### src/rtl/async_fifo_rd_ctrl.sv
// Read-side controller of the dual-clock FIFO: pointer sync, memory read issue, 2-entry output buffer.
// Optional macro RD_PTR_ERR_EN enables the sticky ptr_err pointer-corruption detector.
module async_fifo_rd_ctrl #(
  parameter int unsigned ADDR_WIDTH  = 4,
  parameter int unsigned DATA_WIDTH  = 8,
  parameter int unsigned SYNC_STAGES = 2
) (
  input  logic                  rd_clk,
  input  logic                  rd_rst_n,
  input  logic [ADDR_WIDTH:0]   wr_ptr_gray,
  output logic [ADDR_WIDTH:0]   rd_ptr_gray,
  output logic                  mem_rd_en,
  output logic [ADDR_WIDTH-1:0] mem_rd_addr,
  input  logic [DATA_WIDTH-1:0] mem_dout,
  output logic                  m_valid,
  input  logic                  m_ready,
  output logic [DATA_WIDTH-1:0] m_data,
  output logic                  empty,
  output logic [ADDR_WIDTH:0]   rd_count,
  output logic                  ptr_err
);

  localparam int unsigned PW    = ADDR_WIDTH + 1;
  localparam int unsigned DEPTH = 2 ** ADDR_WIDTH;

  logic [PW-1:0]         sync_q [SYNC_STAGES];
  logic [PW-1:0]         wr_sync_bin;
  logic [PW-1:0]         rd_ptr_bin_q;
  logic [PW-1:0]         rd_ptr_nxt;
  logic [PW-1:0]         rd_ptr_gray_q;
  logic [PW-1:0]         avail;
  logic                  inflight_q;
  logic [1:0]            occ_q;
  logic [1:0]            occ_d;
  logic [DATA_WIDTH-1:0] head_q;
  logic [DATA_WIDTH-1:0] head_d;
  logic [DATA_WIDTH-1:0] tail_q;
  logic [DATA_WIDTH-1:0] tail_d;
  logic                  pop;
  logic [2:0]            level;

  // Write-pointer synchroniser chain
  always_ff @(posedge rd_clk or negedge rd_rst_n) begin
    if (!rd_rst_n) begin
      for (int i = 0; i < int'(SYNC_STAGES); i++) sync_q[i] <= '0;
    end else begin
      sync_q[0] <= wr_ptr_gray;
      for (int i = 1; i < int'(SYNC_STAGES); i++) sync_q[i] <= sync_q[i-1];
    end
  end

  // Gray to binary: each bit is the XOR of itself and all higher Gray bits
  always_comb begin
    wr_sync_bin = '0;
    for (int i = 0; i < int'(PW); i++) wr_sync_bin[i] = ^(sync_q[SYNC_STAGES-1] >> i);
  end

  assign avail      = wr_sync_bin - rd_ptr_bin_q;
  assign rd_ptr_nxt = rd_ptr_bin_q + PW'(1);
  assign pop        = m_valid & m_ready;
  assign level      = 3'(occ_q) + 3'(inflight_q) - 3'(pop);
  // Only issue when the word returning next cycle is guaranteed a buffer slot
  assign mem_rd_en  = (avail != '0) && (level < 3'd2);

  always_ff @(posedge rd_clk or negedge rd_rst_n) begin
    if (!rd_rst_n) begin
      rd_ptr_bin_q  <= '0;
      rd_ptr_gray_q <= '0;
      inflight_q    <= 1'b0;
    end else begin
      inflight_q <= mem_rd_en;
      if (mem_rd_en) begin
        rd_ptr_bin_q  <= rd_ptr_nxt;
        rd_ptr_gray_q <= rd_ptr_nxt ^ (rd_ptr_nxt >> 1);
      end
    end
  end

  // Output buffer next state: head is the presented word, tail the second entry
  always_comb begin
    occ_d  = occ_q;
    head_d = head_q;
    tail_d = tail_q;
    case ({inflight_q, pop})
      2'b10: begin
        if (occ_q == 2'd0) head_d = mem_dout;
        else               tail_d = mem_dout;
        occ_d = occ_q + 2'd1;
      end
      2'b01: begin
        if (occ_q == 2'd2) head_d = tail_q;
        occ_d = occ_q - 2'd1;
      end
      2'b11: begin
        if (occ_q == 2'd1) begin
          head_d = mem_dout;
        end else begin
          head_d = tail_q;
          tail_d = mem_dout;
        end
      end
      default: ;
    endcase
  end

  always_ff @(posedge rd_clk or negedge rd_rst_n) begin
    if (!rd_rst_n) begin
      occ_q  <= '0;
      head_q <= '0;
      tail_q <= '0;
    end else begin
      occ_q  <= occ_d;
      head_q <= head_d;
      tail_q <= tail_d;
    end
  end

`ifdef RD_PTR_ERR_EN
  logic ptr_err_q;

  // More than a full memory of unread words can only come from a corrupt pointer
  always_ff @(posedge rd_clk or negedge rd_rst_n) begin
    if (!rd_rst_n)                ptr_err_q <= 1'b0;
    else if (avail > PW'(DEPTH)) ptr_err_q <= 1'b1;
  end

  assign ptr_err = ptr_err_q;
`else
  assign ptr_err = 1'b0;
`endif

  assign rd_ptr_gray = rd_ptr_gray_q;
  assign mem_rd_addr = rd_ptr_bin_q[ADDR_WIDTH-1:0];
  assign m_valid     = (occ_q != 2'd0);
  assign empty       = (occ_q == 2'd0);
  assign m_data      = head_q;
  assign rd_count    = avail;

endmodule
### config.mk
export PLATFORM = asap7
export DESIGN_NAME = async_fifo_rd_ctrl
export DESIGN_NICKNAME = d
export VERILOG_FILES = /design/src/rtl/async_fifo_rd_ctrl.sv
export SDC_FILE = /design/constraint.sdc
export NUM_CORES = 1
export LEC_CHECK = 0
export ABC_AREA = 0
export BUFFER_PORTS_ARGS = -buffer_cell BUFx4_ASAP7_75t_R
export CAP_MARGIN = 20
export CORE_MARGIN = 1.5
export CORE_UTILIZATION = 43
export CORNER = BC
export CTS_CLUSTER_SIZE = 24
export DETAILED_ROUTE_END_ITERATION = 6
export PLACE_DENSITY = 0.72
export SLEW_MARGIN = 15
export SYNTH_ARGS = -nofsm -noshare
export SYNTH_HDL_FRONTEND = slang
export SYNTH_SLANG_ARGS = --single-unit
### constraint.sdc
# times in ps, capacitances in fF
create_clock -name rd_clk -period 260 [get_ports rd_clk]
set_input_delay 26 -clock rd_clk [delete_from_list [all_inputs] [get_ports rd_clk]]
set_output_delay 26 -clock rd_clk [all_outputs]
set_load 5 [all_outputs]
==> out/metrics.yaml, run 1 <==
detailed_routing:
  wl_um: 495
  dr_total_vias: 1870
  drt_iter0_markers: 18
  vias_per_cell: 5.18
  ant_nets: 0
  detail_route.first_pass.iterations: 4
  drc_errors: 0
  routedWlPerCell_um: 1.37
run_status:
  violations: "setup timing"
  status: "finished with violations"
power:
  p_comb_frac: 0.658
  worst_ir_drop_vdd_mv: 7.23
  switching_share: 0.401
  power.leakage_uw: 0.0199
  p_int_uw: 989
  power.share.clock: 0.088
  p_sw_uw: 663
  seq_power_share: 0.254
  powerDensity_nw_per_um2: 41900
logic_synthesis:
  yosysWarnings: 1
  yosysUniqueCellTypes: 26
  synth-seq-cells: 38
  synth.area.top_cells: "DFFASRHQNx1 (50%), AO21x1 (10%), NOR2x1 (7.6%)"
  synth.most_common_cell: "DFFASRHQNx1"
  yosysTopAreaCellShare: 0.502
  ys.flop_type: "DFFASRHQNx1"
  async_reset_ff_frac: 1.00
  yosysSeqAreaShare: 0.502
  yosysTopAreaCell: "DFFASRHQNx1"
  postSynthCellCount: 194
  synth_common_cells: "DFFASRHQNx1 (38), AO21x1 (33), INVx1 (32)"
  avgSynthCellArea_um2: 0.148
  syn_area_um2: 28.7
setup_path:
  crit_top_cell: "NAND2x2"
  required_ps: 234
  crit_slowest_cell: "DFFASRHQNx1"
  startpoint_type: "flop"
  end_kind: "primary output"
  worst-path-max-fanout: 3
  critPathArrivalTime_ps: 308
  crit_chain: "XNOR2x1 -> XOR2x1 -> MAJx2 -> NAND2x2 -> FAx1 -> XOR2x2 -> XNOR2x2 -> OR2x2 -> AO211x2 -> NAND2x2 -> INVx3 -> BUFx6f"
  max_stage_delay_ps: 50
  rrSetupSlack_ps: -55
  critPathKind: "flop to primary output"
sta:
  slew_viol_final: 0
  skew_ps: 3.45
  rsz0062_at_grt: "yes"
  worst_pin_slew_ps: 103
  setup_tns_ps: -536
  min_period_ps: 334
  final_hold_viol_count: 0
  slew-limit-headroom: 0.677
  fmax_ghz: 3.00
  fin_crit_sh: 1.28
  worst_slack_ps: -73.6
  setup_viol: 13
min_path:
  hp-class: "input port to flop"
cells_and_area:
  syn_to_final_growth_pct: 37.2
  instances_no_fill: 361
  diodes: 0
  nets: 320
  layout-drive-gt1-share: 0.386
  fin_util: 0.617
floorplanning:
  row_count: 29
  die_height_um: 11.2
  fp.dieW_um: 11.2
  start_util: 0.450
  num_io_pins: 42
  core-area_um2: 63.8
  die_area_um2: 125
placed_design:
  dp_hpwl_um: 374
  gp_congestion: 0.526
  place_ws_ps: -44.4
  dp.cells: 339
  port_buffers: 40
clock_network:
  cts_tree: "built"
  cts_sinks: 38
  cts_root_buf: "BUFx2"
  clk_pin_slew_worst_paths_ps: 25
  htree_levels: 2
  cts_buffer_depth: 2
  cts_buffers: 5
  clock_latency_ps: 39
global_routing:
  grt_max_degree: 39
  grt_pass1_wl_um: 800
  overflow: 0
  grt_use_total: 0.0500
  grt_pass1_vias: 1842
job:
  cap_viol_max_count: 0
[worst max-delay path, delay by kind of cell (launching register included)]
| kind | cells | cell delay, ps |
|---|---|---|
| xor gates and xnor gates | 4 | 100 |
| DFF | 1 | 50 |
| adders and majority gates | 2 | 38 |
| and+or+nand+nor | 3 | 38 |
| buffers and inverters | 2 | 21 |
| AOI/OAI and AO/OA | 1 | 20 |
[area by class of cell]
type	count	area, um^2
clock buffers	8	0.846
fillers	369	24.5
inverters	32	1.49
multi-input cells	113	12.2
flip-flops and latches	38	14.4
well taps	58	1.69
tie cells	39	1.71
repair buffers	73	7.03
[stage by stage]
stage          power [uW]  instance area [um^2]  hold slack [ps]
3_5_place_dp         1460                  37.2             31.1
5_1_grt              1710                  39.4            0.144
4_1_cts              1640                  39.2             2.03
6_report             1650                  39.4             3.54
3_3_place_gp         1450                  37.2             30.9
2_1_floorplan        1180                  30.4             9.10
[worst paths after layout]
kind / from / cells after the start / endpoint
setup / recovery: sync_q[4] / 12 / mem_rd_en
hold / removal: mem_dout[1] / 2 / tail_q[1]
setup reg to reg: sync_q[4] / 13 / rd_ptr_bin_q[3]
hold reg to reg: sync_q[5] / 1 / sync_q[0]
max in group asynchronous: rd_rst_n / 2 / sync_q[2]
min in group asynchronous: rd_rst_n / 2 / m_data[0]
[cell usage in the layout, fill, tap and decap left out, drive strengths merged, types with 2 or more instances in the layout]
| master | instances |
|---|---|
| AND3 | 5 |
| INV | 32 |
| OAI21 | 2 |
| AO21 | 33 |
| AND2 | 4 |
| OA21 | 6 |
| NOR2 | 25 |
| OR2 | 2 |
| TIEHI | 38 |
| XOR2 | 5 |
| BUF | 81 |
| FA | 2 |
| NAND2 | 5 |
| XNOR2 | 15 |
| DFFASRHQN | 38 |
| OR3 | 3 |
[state kept, by name, indices dropped and copies added, names as in the netlist]
| name | cells |
|---|---|
| m_data | 8 |
| sync_q | 10 |
| inflight_q | 1 |
| occ_q | 2 |
| rd_ptr_gray | 4 |
| rd_ptr_bin_q | 5 |
| tail_q | 8 |
[timing repair]
action / CTS / global route
pin swaps: 11 / 6
endpoints found under the hold margin: 30 / 0
gates resized for setup: 9 / 2
hold buffers: 11 / 0
endpoints found under the setup margin: 15 / 15
setup buffers: 2 / 3
[cell families after synthesis]
group,synth area share
AND/OR/NAND/NOR,0.145
AO/OA/AOI/OAI,0.147
buffers and inverters,0.0716
flip-flops,0.502
XOR/XNOR,0.113
adder cells (fa/ha/maj),0.0188
other,0.00305
[power by group through the flow]
stage | registers [uW] | logic, uW | clock network, uW
final | 419 | 1090 | 145
after detailed placement | 426 | 1040 | 0
after global placement | 425 | 1030 | 0
after CTS | 420 | 1070 | 147
after floorplan | 415 | 768 | 0
after global routing | 426 | 1130 | 154
[metal layers]
metal | vias up | track usage | wire length (um)
M3 | 76 | 0.103 | 254
M1 | 763 | - | -
M2 | 1004 | 0.102 | 182
M5 | 0 | 0.0173 | 20
M4 | 27 | 0.0213 | 37
M6 | 0 | 0 | 0
M7 | - | 0 | 0
No activity file was read; power rests on OpenSTA's default activity.
==> run 2, diff against run 1 <==
PLACE_DENSITY = 0.7   (was 0.72)
clock period = 420 ps   (was 260 ps; I/O delays follow)
==> out/metrics.yaml, run 2 (synthesis results as in run 1) <==
min_path:
  holdCritStartpoint: "wr_ptr_gray[0]"
  hp-class: "input port to flop"
  min_to: "sync_q[5]"
  hold_depth: 1
cells_and_area:
  regMostFlops: "sync_q"
  layout_commonest_cell: "BUFx4"
  layout-drive-gt1-share: 0.296
  diodes: 0
  largest_reg_flops: 10
  nets: 287
  syn_to_final_growth_pct: 26.4
  fin_util: 0.569
  mostFrequentLayoutCells: "BUFx4 (40), DFFASRHQNx1 (38), TIEHIx1 (38)"
detailed_routing:
  ant_nets: 0
  routedWlPerCell_um: 1.41
  dr_total_vias: 1807
  drt_iter0_markers: 34
  drc_errors: 0
  detail_route.first_pass.iterations: 2
  vias_per_cell: 5.51
  wl_um: 464
sta:
  setup_tns_ps: 0
  rsz0062_at_grt: "no"
  setup_viol: 0
  slew-limit-headroom: 0.661
  worst_pin_slew_ps: 108
  fin_crit_sh: 0.954
  fmax_ghz: 2.49
  final_hold_viol_count: 0
  worst_slack_ps: 19.2
  skew_ps: 2.85
  slew_viol_final: 0
  min_period_ps: 401
placed_design:
  port_buffers: 40
  gp_congestion: 0.553
  place_ws_ps: 66.3
  dp_hpwl_um: 355
power:
  powerDensity_nw_per_um2: 25900
  worst_ir_drop_vdd_mv: 4.03
  power.leakage_uw: 0.0174
global_routing:
  overflow: 0
  grt_max_degree: 39
  grt_use_total: 0.0483
  grt_pass1_wl_um: 774
  grt_pass1_vias: 1755
setup_path:
  reg2reg_from: "rd_ptr_bin_q[1]"
  critPathArrivalTime_ps: 359
  required_ps: 378
  r2r_end: "rd_ptr_bin_q[0]"
  critPathKind: "flop to primary output"
  rrSetupSlack_ps: 100
  worst-path-max-fanout: 9
  end_kind: "primary output"
  startpoint_type: "flop"
  worstRegToRegCells: 12
clock_network:
  postCtsSetupRepairBufs: 0
  clock_latency_ps: 38
  cts_buffers: 5
  htree_levels: 2
  cts_tree: "built"
  clk_pin_slew_worst_paths_ps: 26
  cts_buffer_depth: 2
  cts_root_buf: "BUFx2"
  post_cts_resized: 0
  cts_hold_buf: 0
  cts_sinks: 38
run_status:
  status: "complete, no violations"
floorplanning:
  die_area_um2: 125
  num_io_pins: 42
  core-area_um2: 63.8
  die_height_um: 11.2
  start_util: 0.450
  row_count: 29
  fp.dieW_um: 11.2
job:
  cap_viol_max_count: 0
[run 2: cell count changes in the layout (fill, tap and decap cells not counted), sizes merged]
| cell | change |
|---|---|
| BUF | -34 |
| INV | +1 |
[run 2: area by class of cell]
| class | count | area [um^2] |
|---|---|---|
| clock inverter | 1 | 0.0875 |
| multi-input combinational | 113 | 12.2 |
| clock buffer | 7 | 0.773 |
| timing repair buffer | 40 | 4.08 |
| tap | 58 | 1.69 |
| sequential | 38 | 14.4 |
| fill | 354 | 27.5 |
| tie | 39 | 1.71 |
| inverter | 32 | 1.40 |
[run 2: worst max-delay path by stage]
stage	startpoint	to	slack, ps	cells past startpoint
3_5_place_dp	rd_ptr_bin_q[1]	mem_rd_en	66	13
3_3_place_gp	rd_ptr_bin_q[1]	mem_rd_en	71	13
2_1_floorplan	rd_ptr_bin_q[1]	mem_rd_en	43	11
4_1_cts	rd_ptr_bin_q[1]	mem_rd_en	17	13
6_report	rd_ptr_bin_q[1]	mem_rd_en	19	13
5_1_grt	rd_ptr_bin_q[1]	mem_rd_en	3	13
[run 2: layer usage]
metal / wire length, um / GRT usage / vias to the layer above / share of wire
M1: - / - / 699 / -
M2: 166 / 0.0961 / 993 / 0.36
M3: 235 / 0.100 / 83 / 0.51
M4: 31 / 0.0168 / 32 / 0.067
M5: 31 / 0.0227 / 0 / 0.067
M6: 0 / 0 / 0 / 0
M7: 0 / 0 / - / 0
[run 2: report_power, final]
group / total (uW) / switching [uW] / leakage, uW / internal [uW]
Combinational: 586 / 291 / 0.0122 / 295
Sequential: 264 / 53.2 / 0.00447 / 211
Clock: 90.4 / 46.0 / 0.000663 / 44.4
[run 2: critical path, stage by stage (launching register included)]
cell,delay (ps)
DFFASRHQNx1,68
INVx1,27
AO21x1,18
OAI21x1,8
AO21x1,18
NAND2x1,13
FAx1,16
XOR2x2,28
XNOR2x2,25
OR2x2,17
AO211x2,26
NAND2x2,19
INVx1,11
BUFx4,24
[run 2: metrics by stage]
step | cell area, um^2 | cells | hold WS, ps | power, uW
floorplan | 30.3 | 231 | 25.1 | 727
global placement | 35.5 | 320 | 30.9 | 853
detailed placement | 35.5 | 320 | 31.1 | 857
CTS | 36.3 | 328 | 2.90 | 948
global route | 36.3 | 328 | 0.102 | 975
finish | 36.3 | 328 | 4.55 | 940
==> run 3, diff against run 2 <==
CORE_ASPECT_RATIO = 2   (was unset)
SETUP_SLACK_MARGIN = 40.0   (was unset)
==> out/metrics.yaml, run 3 (synthesis results as in run 1) <==
run_status:
  status: "complete, no violations"
detailed_routing:
  vias_per_cell: 5.02
  wl_um: 513
  routedWlPerCell_um: 1.41
  detail_route.first_pass.iterations: 2
  drt_iter0_markers: 62
  dr_total_vias: 1829
  drc_errors: 0
  ant_nets: 0
global_routing:
  overflow: 0
  grt_pass1_vias: 1877
  grt_pass1_wl_um: 848
  grt_use_total: 0.0522
  grt_max_degree: 39
cells_and_area:
  layout_commonest_cell: "BUFx4"
  diodes: 0
  nFillCells: 371
  largest_reg_flops: 10
  regMostFlops: "sync_q"
  layout-drive-gt1-share: 0.325
  mostFrequentLayoutCells: "BUFx4 (45), DFFASRHQNx1 (38), TIEHIx1 (38)"
  syn_to_final_growth_pct: 31.8
  fin_util: 0.583
  nets: 298
sta:
  slew-limit-headroom: 0.676
  rsz0062_at_grt: "no"
  setup_viol: 0
  fmax_ghz: 2.73
  final_hold_viol_count: 0
  skew_ps: 1.93
  worst_pin_slew_ps: 104
  setup_tns_ps: 0
  slew_viol_final: 0
  fin_crit_sh: 0.872
  min_period_ps: 366
setup_path:
  crit_family: "XOR/XNOR gates"
  crit_buf_inv: 2
  worst-path-max-fanout: 3
  required_ps: 378
  max_stage_delay_ps: 48
  rrSetupSlack_ps: 109
  critPathKind: "flop to primary output"
  crit_slowest_cell: "DFFASRHQNx1"
  startpoint_type: "flop"
  end_kind: "primary output"
  crit_chain: "XNOR2x1 -> XOR2x1 -> MAJx2 -> NAND2x1 -> FAx1 -> XOR2x2 -> XNOR2x2 -> OR2x2 -> AO211x2 -> NAND2x2 -> INVx1 -> BUFx4"
  critPathArrivalTime_ps: 324
clock_network:
  cts_tree: "built"
  cts_root_buf: "BUFx4"
  cts_buffers: 5
  cts_buffer_depth: 2
  cts_sinks: 38
  clock_latency_ps: 41
  cts_hold_buf: 0
  htree_levels: 2
  clk_pin_slew_worst_paths_ps: 15
floorplanning:
  fp.dieW_um: 8.78
  die_height_um: 14.6
  num_io_pins: 42
  start_util: 0.443
  die_area_um2: 128
  core-area_um2: 64.9
  row_count: 42
power:
  powerDensity_nw_per_um2: 25000
  power.leakage_uw: 0.0180
  worst_ir_drop_vdd_mv: 11.7
min_path:
  hp-class: "input port to flop"
placed_design:
  port_buffers: 40
  dp_hpwl_um: 400
  gp_congestion: 0.509
job:
  cap_viol_max_count: 0
[run 3: layout make-up]
class	instances	area [um^2]	area share
repair buffers	51	5.04	0.133
well taps	84	2.45	0.0647
clock buffers	7	0.656	0.0173
flip-flops and latches	38	14.4	0.381
inverters	32	1.41	0.0374
tie cells	39	1.71	0.0451
multi-input cells	113	12.2	0.322
[run 3: worst paths after layout]
path | end | cells past startpoint | start
worst max register to register | rd_ptr_bin_q[4] | 12 | sync_q[4]
worst min register to register | sync_q[0] | 1 | sync_q[5]
worst max-delay path | mem_rd_en | 12 | sync_q[4]
worst min-delay path | sync_q[8] | 1 | wr_ptr_gray[3]
min in group asynchronous | sync_q[6] | 1 | rd_rst_n
max in group asynchronous | inflight_q | 1 | rd_rst_n
[run 3: where the power goes]
group          switching [uW]  internal [uW]
Sequential               46.0            212
Combinational             305            309
Clock                    41.1           34.6
Total                     392            555
[run 3: what timing repair did]
item	in CTS	in global routing
setup endpoints to repair	1	1
setup buffers	6	4
hold endpoints to repair	0	0
pin swaps	5	2
gates resized for setup	0	1
[run 3: stage by stage]
| step | area (um^2) | hold WS (ps) | cells | power [uW] | setup slack [ps] |
|---|---|---|---|---|---|
| floorplan | 30.3 | 25.1 | 231 | 727 | 43.0 |
| global placement | 36.3 | 30.9 | 347 | 858 | 74.0 |
| detailed placement | 36.3 | 31.3 | 347 | 863 | 70.2 |
| CTS | 37.5 | 3.33 | 360 | 950 | 47.5 |
| global route | 37.8 | 1.79 | 364 | 982 | 41.8 |
| finish | 37.8 | 4.32 | 364 | 947 | 53.6 |
[run 3: routing by layer]
metal / global-route usage / vias up / wire, um
M6: 0 / 0 / 0
M1: - / 719 / -
M7: 0 / - / 0
M4: 0.0164 / 35 / 27
M2: 0.0880 / 989 / 161
M3: 0.118 / 86 / 289
M5: 0.0301 / 0 / 34
